--- src/rtl/fifo_ptr_ctrl_pkg.sv ---
// Shared FIFO definitions: default geometry used by the pointer controller and
// the memory block it drives, plus pointer-bank indices.
package fifo_ptr_ctrl_pkg;

  localparam int ADDRESS_SIZE_DEF = 2;
  localparam int MEMORY_WIDTH_DEF = 8;
  localparam int MEMORY_DEPTH_DEF = 1 << ADDRESS_SIZE_DEF;

  // Index of each pointer inside the controller's counter bank.
  localparam int PTR_WR  = 0;
  localparam int PTR_RD  = 1;
  localparam int NUM_PTR = 2;

endpackage

--- src/rtl/fifo_ptr_cnt.sv ---
// Wrapping pointer counter: advances by one on each clock where inc is high,
// rolling over naturally at 2**WIDTH.
module fifo_ptr_cnt #(
  parameter int WIDTH = 3
) (
  input  logic             clk,
  input  logic             rst_n,
  input  logic             inc,
  output logic [WIDTH-1:0] ptr
);

  logic [WIDTH-1:0] ptr_q;
  logic [WIDTH-1:0] ptr_d;

  always_comb begin
    ptr_d = ptr_q + WIDTH'(inc);
  end

  always_ff @(posedge clk or negedge rst_n) begin
    if (!rst_n) begin
      ptr_q <= '0;
    end else begin
      ptr_q <= ptr_d;
    end
  end

  assign ptr = ptr_q;

endmodule

--- src/rtl/fifo_ptr_ctrl.sv ---
// FIFO pointer controller: qualifies producer/consumer requests against the
// full/empty state, owns both wrap-bit pointers and reports status/errors.
module fifo_ptr_ctrl
  import fifo_ptr_ctrl_pkg::*;
#(
  parameter int ADDRESS_SIZE  = ADDRESS_SIZE_DEF,
  parameter int MEMORY_DEPTH  = MEMORY_DEPTH_DEF,
  parameter int AFULL_MARGIN  = 1,
  parameter int AEMPTY_MARGIN = 1
) (
  input  logic                  clk,
  input  logic                  rst_n,
  input  logic                  w_en,
  input  logic                  r_en,
  input  logic                  clr_err,
  output logic                  cw_en,
  output logic                  cr_en,
  output logic [ADDRESS_SIZE:0] w_ptr,
  output logic [ADDRESS_SIZE:0] r_ptr,
  output logic                  rvalid,
  output logic                  full,
  output logic                  empty,
  output logic                  almost_full,
  output logic                  almost_empty,
  output logic [ADDRESS_SIZE:0] count,
  output logic                  overflow,
  output logic                  underflow
);

  localparam int PW = ADDRESS_SIZE + 1;
  localparam logic [PW-1:0] AFULL_TH  = PW'(MEMORY_DEPTH - AFULL_MARGIN);
  localparam logic [PW-1:0] AEMPTY_TH = PW'(AEMPTY_MARGIN);

  logic [PW-1:0]      ptr [NUM_PTR];
  logic [NUM_PTR-1:0] inc;

  logic rvalid_q, rvalid_d;
  logic overflow_q, overflow_d;
  logic underflow_q, underflow_d;

  assign inc[PTR_WR] = cw_en;
  assign inc[PTR_RD] = cr_en;

  genvar gi;
  generate
    for (gi = 0; gi < NUM_PTR; gi++) begin : g_ptr
      fifo_ptr_cnt #(
        .WIDTH (PW)
      ) u_cnt (
        .clk   (clk),
        .rst_n (rst_n),
        .inc   (inc[gi]),
        .ptr   (ptr[gi])
      );
    end
  endgenerate

  assign w_ptr = ptr[PTR_WR];
  assign r_ptr = ptr[PTR_RD];

  // Status is purely a function of the registered pointers, so it is glitch-free
  // relative to the requests and correct while reset holds the pointers at zero.
  always_comb begin
    empty        = (w_ptr == r_ptr);
    full         = (w_ptr[PW-1] != r_ptr[PW-1]) && (w_ptr[PW-2:0] == r_ptr[PW-2:0]);
    count        = w_ptr - r_ptr;
    almost_full  = (count >= AFULL_TH);
    almost_empty = (count <= AEMPTY_TH);
    cw_en        = w_en & ~full;
    cr_en        = r_en & ~empty;
  end

  // A new error event in the same cycle as clr_err keeps the flag set.
  always_comb begin
    rvalid_d    = cr_en;
    overflow_d  = (w_en & full)  | (overflow_q  & ~clr_err);
    underflow_d = (r_en & empty) | (underflow_q & ~clr_err);
  end

  always_ff @(posedge clk or negedge rst_n) begin
    if (!rst_n) begin
      rvalid_q    <= 1'b0;
      overflow_q  <= 1'b0;
      underflow_q <= 1'b0;
    end else begin
      rvalid_q    <= rvalid_d;
      overflow_q  <= overflow_d;
      underflow_q <= underflow_d;
    end
  end

  assign rvalid    = rvalid_q;
  assign overflow  = overflow_q;
  assign underflow = underflow_q;

endmodule

--- config.mk ---
export PLATFORM = ihp-sg13g2
export DESIGN_NAME = fifo_ptr_ctrl
export DESIGN_NICKNAME = d
export VERILOG_FILES = /design/src/rtl/fifo_ptr_ctrl_pkg.sv /design/src/rtl/fifo_ptr_cnt.sv /design/src/rtl/fifo_ptr_ctrl.sv
export SDC_FILE = /design/constraint.sdc
export NUM_CORES = 1
export LEC_CHECK = 0
export BUFFER_PORTS_ARGS = -buffer_cell sg13g2_buf_2
export CAP_MARGIN = 20
export CORE_AREA = 18 18 81 84
export CTS_CLUSTER_DIAMETER = 40
export DETAILED_ROUTE_END_ITERATION = 8
export DIE_AREA = 0 0 99 102
export PLACE_DENSITY = 0.52
export SYNTH_ARGS = -nofsm -noshare
export SYNTH_HDL_FRONTEND = slang
export SYNTH_SLANG_ARGS = --single-unit
--- constraint.sdc ---
create_clock -name clk -period 1.2 [get_ports clk]
set_clock_uncertainty 0.2 [all_clocks]
set_input_delay 0.24 -clock clk [delete_from_list [all_inputs] [get_ports clk]]
set_output_delay 0.24 -clock clk [all_outputs]
set_load 0.02 [all_outputs]
# ---- Word-level counts from Yosys, hierarchy flattened
# Index checks and enable logic that the tools add are counted.
dict set report word_totals {
  reg_bits 9
  inputBits 5
  out_inout_bits 18
  word_cells 25
}
dict set report op_classes {
  addsub 3
  magnitude_cmp 2
  eq_ne 3
  bitwise_logic 11
  reduce_logical 1
}
# operator n
set op_table {}
lappend op_table {{adder 3 x 1 -> 3 bit} 2}
lappend op_table {{bitwise AND 1 bit} 6}
lappend op_table {{equality test 3 bit} 1}
lappend op_table {{greater-or-equal comparator 3 x 2 -> 1 bit (second input constant)} 1}
lappend op_table {{<= comparator 3 x 1 -> 1 bit (second input constant)} 1}
lappend op_table {{inverter 1 bit} 3}
lappend op_table {{subtractor 3 bit} 1}
lappend op_table {{equality test 2 bit} 1}
lappend op_table {{bitwise OR 1 bit} 2}
lappend op_table {{logical AND 1 bit} 1}
lappend op_table {{!= test 1 bit} 1}

# ---- Logic depth before layout (Yosys ltp)
# Gate-level depths: netlist of run 1.
dict set report logic_depth {
  depth_word 5
  mapped_depth 4
  ltp_nobuf 4
}

# ---- Hierarchy
# A second synthesis of run 1 with hierarchy kept.
dict set report unflattened {
  cells_unflattened 45
  hier_area_um2 823.7
}
# module instances cells_each area_each_um2 seq_area_each_um2
set modules_own_cells {}
lappend modules_own_cells {fifo_ptr_cnt 2 8 206.8 147.0}
lappend modules_own_cells {fifo_ptr_ctrl 1 29 410.0 147.0}

# ---- Worst setup path after synthesis of run 1
# Ideal clock, no wire load.
dict set report synth_timing {
  path_kind {reg2out}
  start {reg g_ptr[1].u_cnt.ptr_q[0]}
  end {out almost_full}
  t_arrival_ps 930
  setup_slack_ps -170
  stages_incl_launch_ff 5
  n_path_buf 0
  path_cell_list {dfrbpq_1 nor2b_2 o21ai_1 a22oi_1 a21o_1}
}
dict set report synth_between {
  elab_chain_cells 2
}
# item line
set synth_lines {}
lappend synth_lines {{start: declaration} fifo_ptr_cnt.sv:12} ;# logic [WIDTH-1:0] ptr_q;
lappend synth_lines {{start signal: assignment} fifo_ptr_cnt.sv:23} ;# ptr_q <= ptr_d;
lappend synth_lines {{subtractor 3 bit} fifo_ptr_ctrl.sv:66} ;# count = w_ptr - r_ptr;
lappend synth_lines {{via count[2]} fifo_ptr_ctrl.sv:25} ;# output logic [ADDRESS_SIZE:0] count,
lappend synth_lines {{greater-or-equal comparator 3 x 2 -> 1 bit} fifo_ptr_ctrl.sv:67} ;# almost_full = (count >= AFULL_TH);
lappend synth_lines {{end: declaration} fifo_ptr_ctrl.sv:23} ;# output logic almost_full,
# The timed path passes the listed nets, and every way through them passes these cells.

# ---- Final worst setup path of run 1
dict set report layout_timing {
  start {reg g_ptr[1].u_cnt.ptr_q[0]}
  end {out almost_full}
}
dict set report layout_between {
  elab_chain_cells 2
}
# item line
set layout_lines {}
lappend layout_lines {{subtractor 3 bit} fifo_ptr_ctrl.sv:66}
lappend layout_lines {{greater-or-equal comparator 3 x 2 -> 1 bit} fifo_ptr_ctrl.sv:67}
# No other way between the ends.

==> summary.md, run 1 <==
| Metric | Value |
|---|---|
| Metal4 usage | 0 |
| Layout Nets | 100 |
| Overall Global Routing Usage | 0.0289 |
| Layout cell share with drive strength beyond 1 | 0.468 |
| First-pass GRT wire length | 3040 um |
| Pre-CTS setup slack | -0.0372 ns |
| Register area share after synthesis | 0.528 |
| Die Area | just over 0.01 mm^2 |
| Critical-path top delay cell | dfrbpq_2 |
| Min Tclk post-route | 1.42 ns |
| Final worst slack | -0.215 ns |
| Syn Nets | 50 |
| Yosys reg bits | 9 |
| Per-cell routed wire length | ~21 um |
| DRT antenna net count | 0 |
| CTS clk-pin slew, worst paths | roughly 0.05 ns |
| CP delay by family, top | compound AO/OA/AOI/OAI gates |
| Most common cell in the netlist | dfrbpq_1 |
| Initial antenna violation count | 0 |
| CP Capture Type | output port |
| CTS Buf Count | 3 |
| RSZ-0062 raised after global routing | true |
| Top area cells in the synthesized netlist | dfrbpq_1 53%, xnor2_1 14%, a21o_1 6.1% |
| CTS H-tree lvls | 1 |
| Die Wd | between 90 and 100 um |
| Bufs on Longest Clock Path | 2 |
| Main synth FF type | dfrbpq_1 |
| Max Freq | around 0.71 GHz |
| Metal2 usage | 0.0691 |
| Final setup vio count | 12 |
| Fin crit share | 1.18 |
| GRT overflow | 0 |
| Starting DRT DRC Count | 25 |
| Vias per cell | between 4 and 5 |
| Final Hold Viols | 0 |
| Synthesis-to-finish area growth | 64.3% |
| Critical Path Most Common Cell | a21o_1 |
| Remaining DRCs | 0 |
| CP max stage delay | roughly 0.21 ns |
| Worst path cell trace | nor2b_2 > a21o_1 > a22oi_1 > a21o_1 > buf_8 |
| Worst slew pin tran | around 0.16 ns |
| Worst skew pair latency | approximately 0.15 ns |
| Avg Cell Area, Syn | around 19 um^2 |
| Initial Util | 0.208 |
| Worst Path Required | 0.76 ns |
| Synth warn | 1 |
| Area of the multi-input gates | 379 um^2 |
| Root buffer cell | buf_2 |
| Tapcells | 0 |
| Max Slew Vio Count | 0 |
| Die H | approximately 100 um |
| Data arrival, critical path | between 0.9 and 1 ns |
| Number of I/O port buffers | 22 |
| Reg area | 448 um^2 |
| Core Area | 0.00401 mm^2 |
| Outcome | complete, but fails checks |
| # IOs | 23 |
| HP Class | input port to asynchronous set/reset pin |
| Post-synth cell types | 15 |
| Synth top cells by count | 9 x dfrbpq_1, 8 x xnor2_1, 4 x a21o_1, 4 x inv_1, 4 x nand3_1 |
| Detailed Routing Iterations Pass 1 | 4 |
| Fillers | approximately 280 |
| Pin count of the biggest net entering global routing | 9 |
| Crit Path Class | flip-flop to output port |
| CTS tree | built |
| Worst setup SP type | flip-flop |
| Vias after detailed routing | roughly 440 |
| Grt Metal3 use | 0.0483 |
| Sinks on Clock Net | 9 |
| Post-DP HPWL | 1600 um |
| Failing checks | negative setup slack |
| Max-fanout violation count | 0 |
| Max Fanout on Critical Path | 4 |
| GRT Max-Usage Layer | Metal2 |
| Worst Path Buf+Inv | 1 |
| Slew Limit Headroom | 0.938 |
| Routability cong. | between 0.4 and 0.5 |
| Vias in the first global route | around 500 |
| Max-Cap Viols | 0 |
| Synthesized cell area | between 800 and 900 um^2 |
| # diodes | 0 |
| Num rows | 17 |
| Routed wire length | 1970 um |
| Top cell type's share of synthesized area | 0.528 |
| Gate Count Post-Synth | between 40 and 50 |
| Cell taking the most area after synthesis | dfrbpq_1 |
worst register-to-register path, stage by stage, from the launching register on:
cell,delay [ns]
dfrbpq_2,0.21
buf_2,0.08
xnor2_1,0.11
nand3_1,0.14
buf_2,0.11
buf_2,0.07
buf_1,0.06
nand4_1,0.04
xnor2_1,0.09
flip-flops by register name (all words and copies together), names as in the netlist:
signal / count
g_ptr.u_cnt.ptr: 6
overflow: 1
rvalid: 1
underflow: 1
cells in the final DEF (no fill, tap or decap), types with 2 or more instances in the layout:
cell type  synthesis  final
buf_2              0     27
buf_1              0     14
xnor2_1            8      8
buf_8              0      7
dfrbpq_1           9      5
a21o_1             4      4
nand3_1            4      4
dfrbpq_2           0      4
xor2_1             3      3
inv_2              0      3
inv_1              4      2
nand4_1            2      2
nor2b_1            2      2
final cells by class:
class                           count  share of cell area
Clock buffer                        3              0.0198
Clock inverter                      1             0.00397
Inverter                            4              0.0198
Multi-Input combinational cell     32               0.276
Sequential cell                     9               0.327
Timing Repair Buffer               45               0.353
cells by family after synthesis:
| logic type | Yosys count | synth area share |
|---|---|---|
| DFF | 9 | 0.528 |
| xor gates and xnor gates | 11 | 0.191 |
| buffers and inverters | 4 | 0.0261 |
| and+or+nand+nor | 13 | 0.148 |
| AOI/OAI and AO/OA | 8 | 0.106 |
metal layers:
metal / wire length (um) / up-vias
Metal5: 0 / -
Metal4: 2 / 0
Metal3: 904 / 2
Metal2: 1070 / 187
Metal1: - / 255
what timing repair did:
item                                    4_1_cts  5_1_grt
resized for setup                             3       18
endpoints found under the setup margin        9       15
hold buffers                                  0        0
pin swaps                                     9        7
setup buffers                                 6        5
per-stage QoR:
stage	utilization	cell area (um^2)	hold WS, ns	setup TNS (ns)	instances
after global placement	0.287	1150	0.135	-0.000769	82
after detailed placement	0.287	1150	0.141	-0.0729	82
after CTS	0.310	1240	0.0428	-1.41	92
final	0.342	1370	0.0484	-1.32	94
after global routing	0.342	1370	0.0274	-2.62	94
after floorplan	-	840	0.120	-0.199	45
path summary, 6_finish.rpt:
check,startpoint,to,slack (ns),cells past startpoint
max,g_ptr[1].u_cnt.ptr[0],almost_full,-0.22,5
min,rst_n,rvalid,0.05,1
max reg2reg,g_ptr[1].u_cnt.ptr[0],g_ptr[0].u_cnt.ptr[2],-0.04,8
min reg2reg,underflow,underflow,0.15,2
max in group asynchronous,rst_n,g_ptr[0].u_cnt.ptr[2],0.57,2
min in group clk,clr_err,overflow,0.08,3
Power of run 1 is left out: the tool's default activity adds up to more than one toggle a clock period on the data nets, which glitch-free logic cannot reach.
==> run 2: changes to the inputs <==
--- a/config.mk
+++ b/config.mk
@@ -7,11 +7,13 @@
 export LEC_CHECK = 0
 export BUFFER_PORTS_ARGS = -buffer_cell sg13g2_buf_2
 export CAP_MARGIN = 20
+export CELL_PAD_IN_SITES_DETAIL_PLACEMENT = 1
+export CELL_PAD_IN_SITES_GLOBAL_PLACEMENT = 2
 export CORE_AREA = 18 18 81 84
 export CTS_CLUSTER_DIAMETER = 40
 export DETAILED_ROUTE_END_ITERATION = 8
 export DIE_AREA = 0 0 99 102
-export PLACE_DENSITY = 0.52
+export PLACE_DENSITY = 0.7
 export SYNTH_ARGS = -nofsm -noshare
 export SYNTH_HDL_FRONTEND = slang
 export SYNTH_SLANG_ARGS = --single-unit
==> run 2 against run 1 <==
Net effect:
- the run still ends with negative setup slack unresolved
- sequential share of layout area decreased by 0.99 points
- wire length increased by 5.4%
- final cell count increased by 1.1%
- die area unchanged
- core utilization increased by 1.4 points
- sequential cell count unchanged
- non-clock buffer count increased by 1
- clock-buffer cell count unchanged
==> summary.md, run 2 (synthesized netlist as in run 1, its figures left out) <==
| Metric | Value |
|---|---|
| Worst setup SP type | flip-flop |
| Detailed Routing Iterations Pass 1 | 3 |
| # IOs | 23 |
| First-pass GRT wire length | 3300 um |
| Overall Global Routing Usage | 0.0298 |
| Worst skew pair latency | ~0.15 ns |
| Final worst slack | -0.196 ns |
| CTS tree | built |
| Worst r2r src | g_ptr[0].u_cnt.ptr[1] |
| Critical-path top delay cell | dfrbpq_2 |
| Bufs on Longest Clock Path | 2 |
| Layout Nets | 101 |
| Final Hold Viols | 0 |
| Outcome | complete, but fails checks |
| Slew Limit Headroom | 0.940 |
| Critical Path Most Common Cell | a21o_1 |
| Sinks on Clock Net | 9 |
| Post-DP HPWL | ~1700 um |
| Worst path cell trace | buf_2 > nor2b_2 > a21o_1 > a22oi_1 > a21o_1 > buf_8 |
| Layout cell share with drive strength beyond 1 | 0.453 |
| Starting DRT DRC Count | 18 |
| Failing checks | negative setup slack |
| Worst Path Buf+Inv | 2 |
| CP delay by family, top | compound AO/OA/AOI/OAI gates |
| Core Area | 0.00401 mm^2 |
| CTS Buf Count | 3 |
| CP Capture Type | output port |
| Initial antenna violation count | 0 |
| Crit Path Class | flip-flop to output port |
| DRT antenna net count | 0 |
| # diodes | 0 |
| Hold_sp | clr_err |
| Die Wd | between 90 and 100 um |
| Routability cong. | ~0.47 |
| HP Class | input port to flip-flop |
| Num rows | 17 |
| GRT overflow | 0 |
| Max-fanout violation count | 0 |
| Vias per cell | between 4 and 5 |
| Initial Util | 0.208 |
| Min Tclk post-route | between 1 and 1.5 ns |
| Fin crit share | 1.16 |
| Fillers | slightly below 300 |
| Worst slew pin tran | around 0.15 ns |
| Max Freq | 0.717 GHz |
| CTS clk-pin slew, worst paths | roughly 0.06 ns |
| Die H | around 100 um |
| RSZ-0062 raised after global routing | true |
| Routed wire length | 2080 um |
| Worst Path Required | around 0.76 ns |
| Crit path launch | g_ptr[0].u_cnt.ptr[0] |
| Pin count of the biggest net entering global routing | 7 |
| Hold Slack | between 0.07 and 0.08 ns |
| Per-cell routed wire length | 21.9 um |
| Synthesis-to-finish area growth | 70.9% |
| Tapcells | 0 |
| Max-Cap Viols | 0 |
| Largest register FFs | 6 |
| Max Fanout on Critical Path | 4 |
| Remaining DRCs | 0 |
| Die Area | between 0.01 and 0.015 mm^2 |
| CP max stage delay | about 0.2 ns |
| Most frequent cells in the layout | 22 x buf_2, 18 x buf_1, 8 x xnor2_1 |
| Data arrival, critical path | ~0.96 ns |
| Commonest non-fill, non-tap cell in the layout | buf_2 |
| Root buffer cell | buf_2 |
| Vias in the first global route | between 500 and 600 |
| Final setup vio count | 9 |
| Number of I/O port buffers | 22 |
| Max Slew Vio Count | 0 |
| Vias after detailed routing | 454 |
| CTS Hold Buffers Added | 0 |
| CTS H-tree lvls | 1 |
==> run 2: cell types whose count changed in the layout (fill, tap and decap cells not counted), sizes merged <==
cell,before,now
buf,48,49
==> run 2: tightest hold or removal path, delay by kind of cell <==
| kind | cells | cell delay [ns] |
|---|---|---|
| buf+inv | 1 | 0.06 |
| compound gates | 1 | 0.07 |
| simple gates | 1 | 0.03 |
==> run 2: repair_timing <==
action,CTS,global route
resized for setup,12,11
setup buffers,7,4
endpoints found under the setup margin,9,13
pin swaps,8,8
==> run 2: area by class of cell <==
| cell class | count | area, um^2 | area share |
|---|---|---|---|
| Multi-Input combinational cell | 32 | 374 | 0.262 |
| Inverter | 4 | 39.9 | 0.0280 |
| Sequential cell | 9 | 452 | 0.317 |
| Clock buffer | 3 | 27.2 | 0.0191 |
| Clock inverter | 1 | 5.44 | 0.00382 |
| Timing Repair Buffer | 46 | 528 | 0.370 |
==> run 2: worst paths after layout <==
path / end / slack (ns) / cells past startpoint
min reg2reg: underflow / 0.15 / 2
max in group asynchronous: g_ptr[0].u_cnt.ptr[1] / 0.51 / 2
max: almost_full / -0.20 / 6
min in group asynchronous: g_ptr[1].u_cnt.ptr[1] / 0.11 / 1
min: overflow / 0.08 / 3
max reg2reg: g_ptr[1].u_cnt.ptr[2] / -0.03 / 7
==> run 2: per-stage QoR <==
stage,instance area (um^2),setup TNS (ns),instances,setup WS (ns),utilization
after global placement,1160,0,82,0.00587,0.288
after global routing,1430,-2.31,95,-0.272,0.356
after CTS,1320,-1.23,92,-0.197,0.329
after detailed placement,1160,-0.0309,82,-0.0309,0.288
after floorplan,840,-0.199,45,-0.102,-
final,1430,-1.22,95,-0.196,0.356
==> run 2: layer usage <==
metal / up-vias / GRT usage / wire [um]
Metal4: 0 / 0 / 0
Metal5: - / 0 / 0
Metal1: 257 / - / -
Metal2: 197 / 0.0748 / 1160
Metal3: 0 / 0.0472 / 919
Power of run 2 is left out for the same reason.
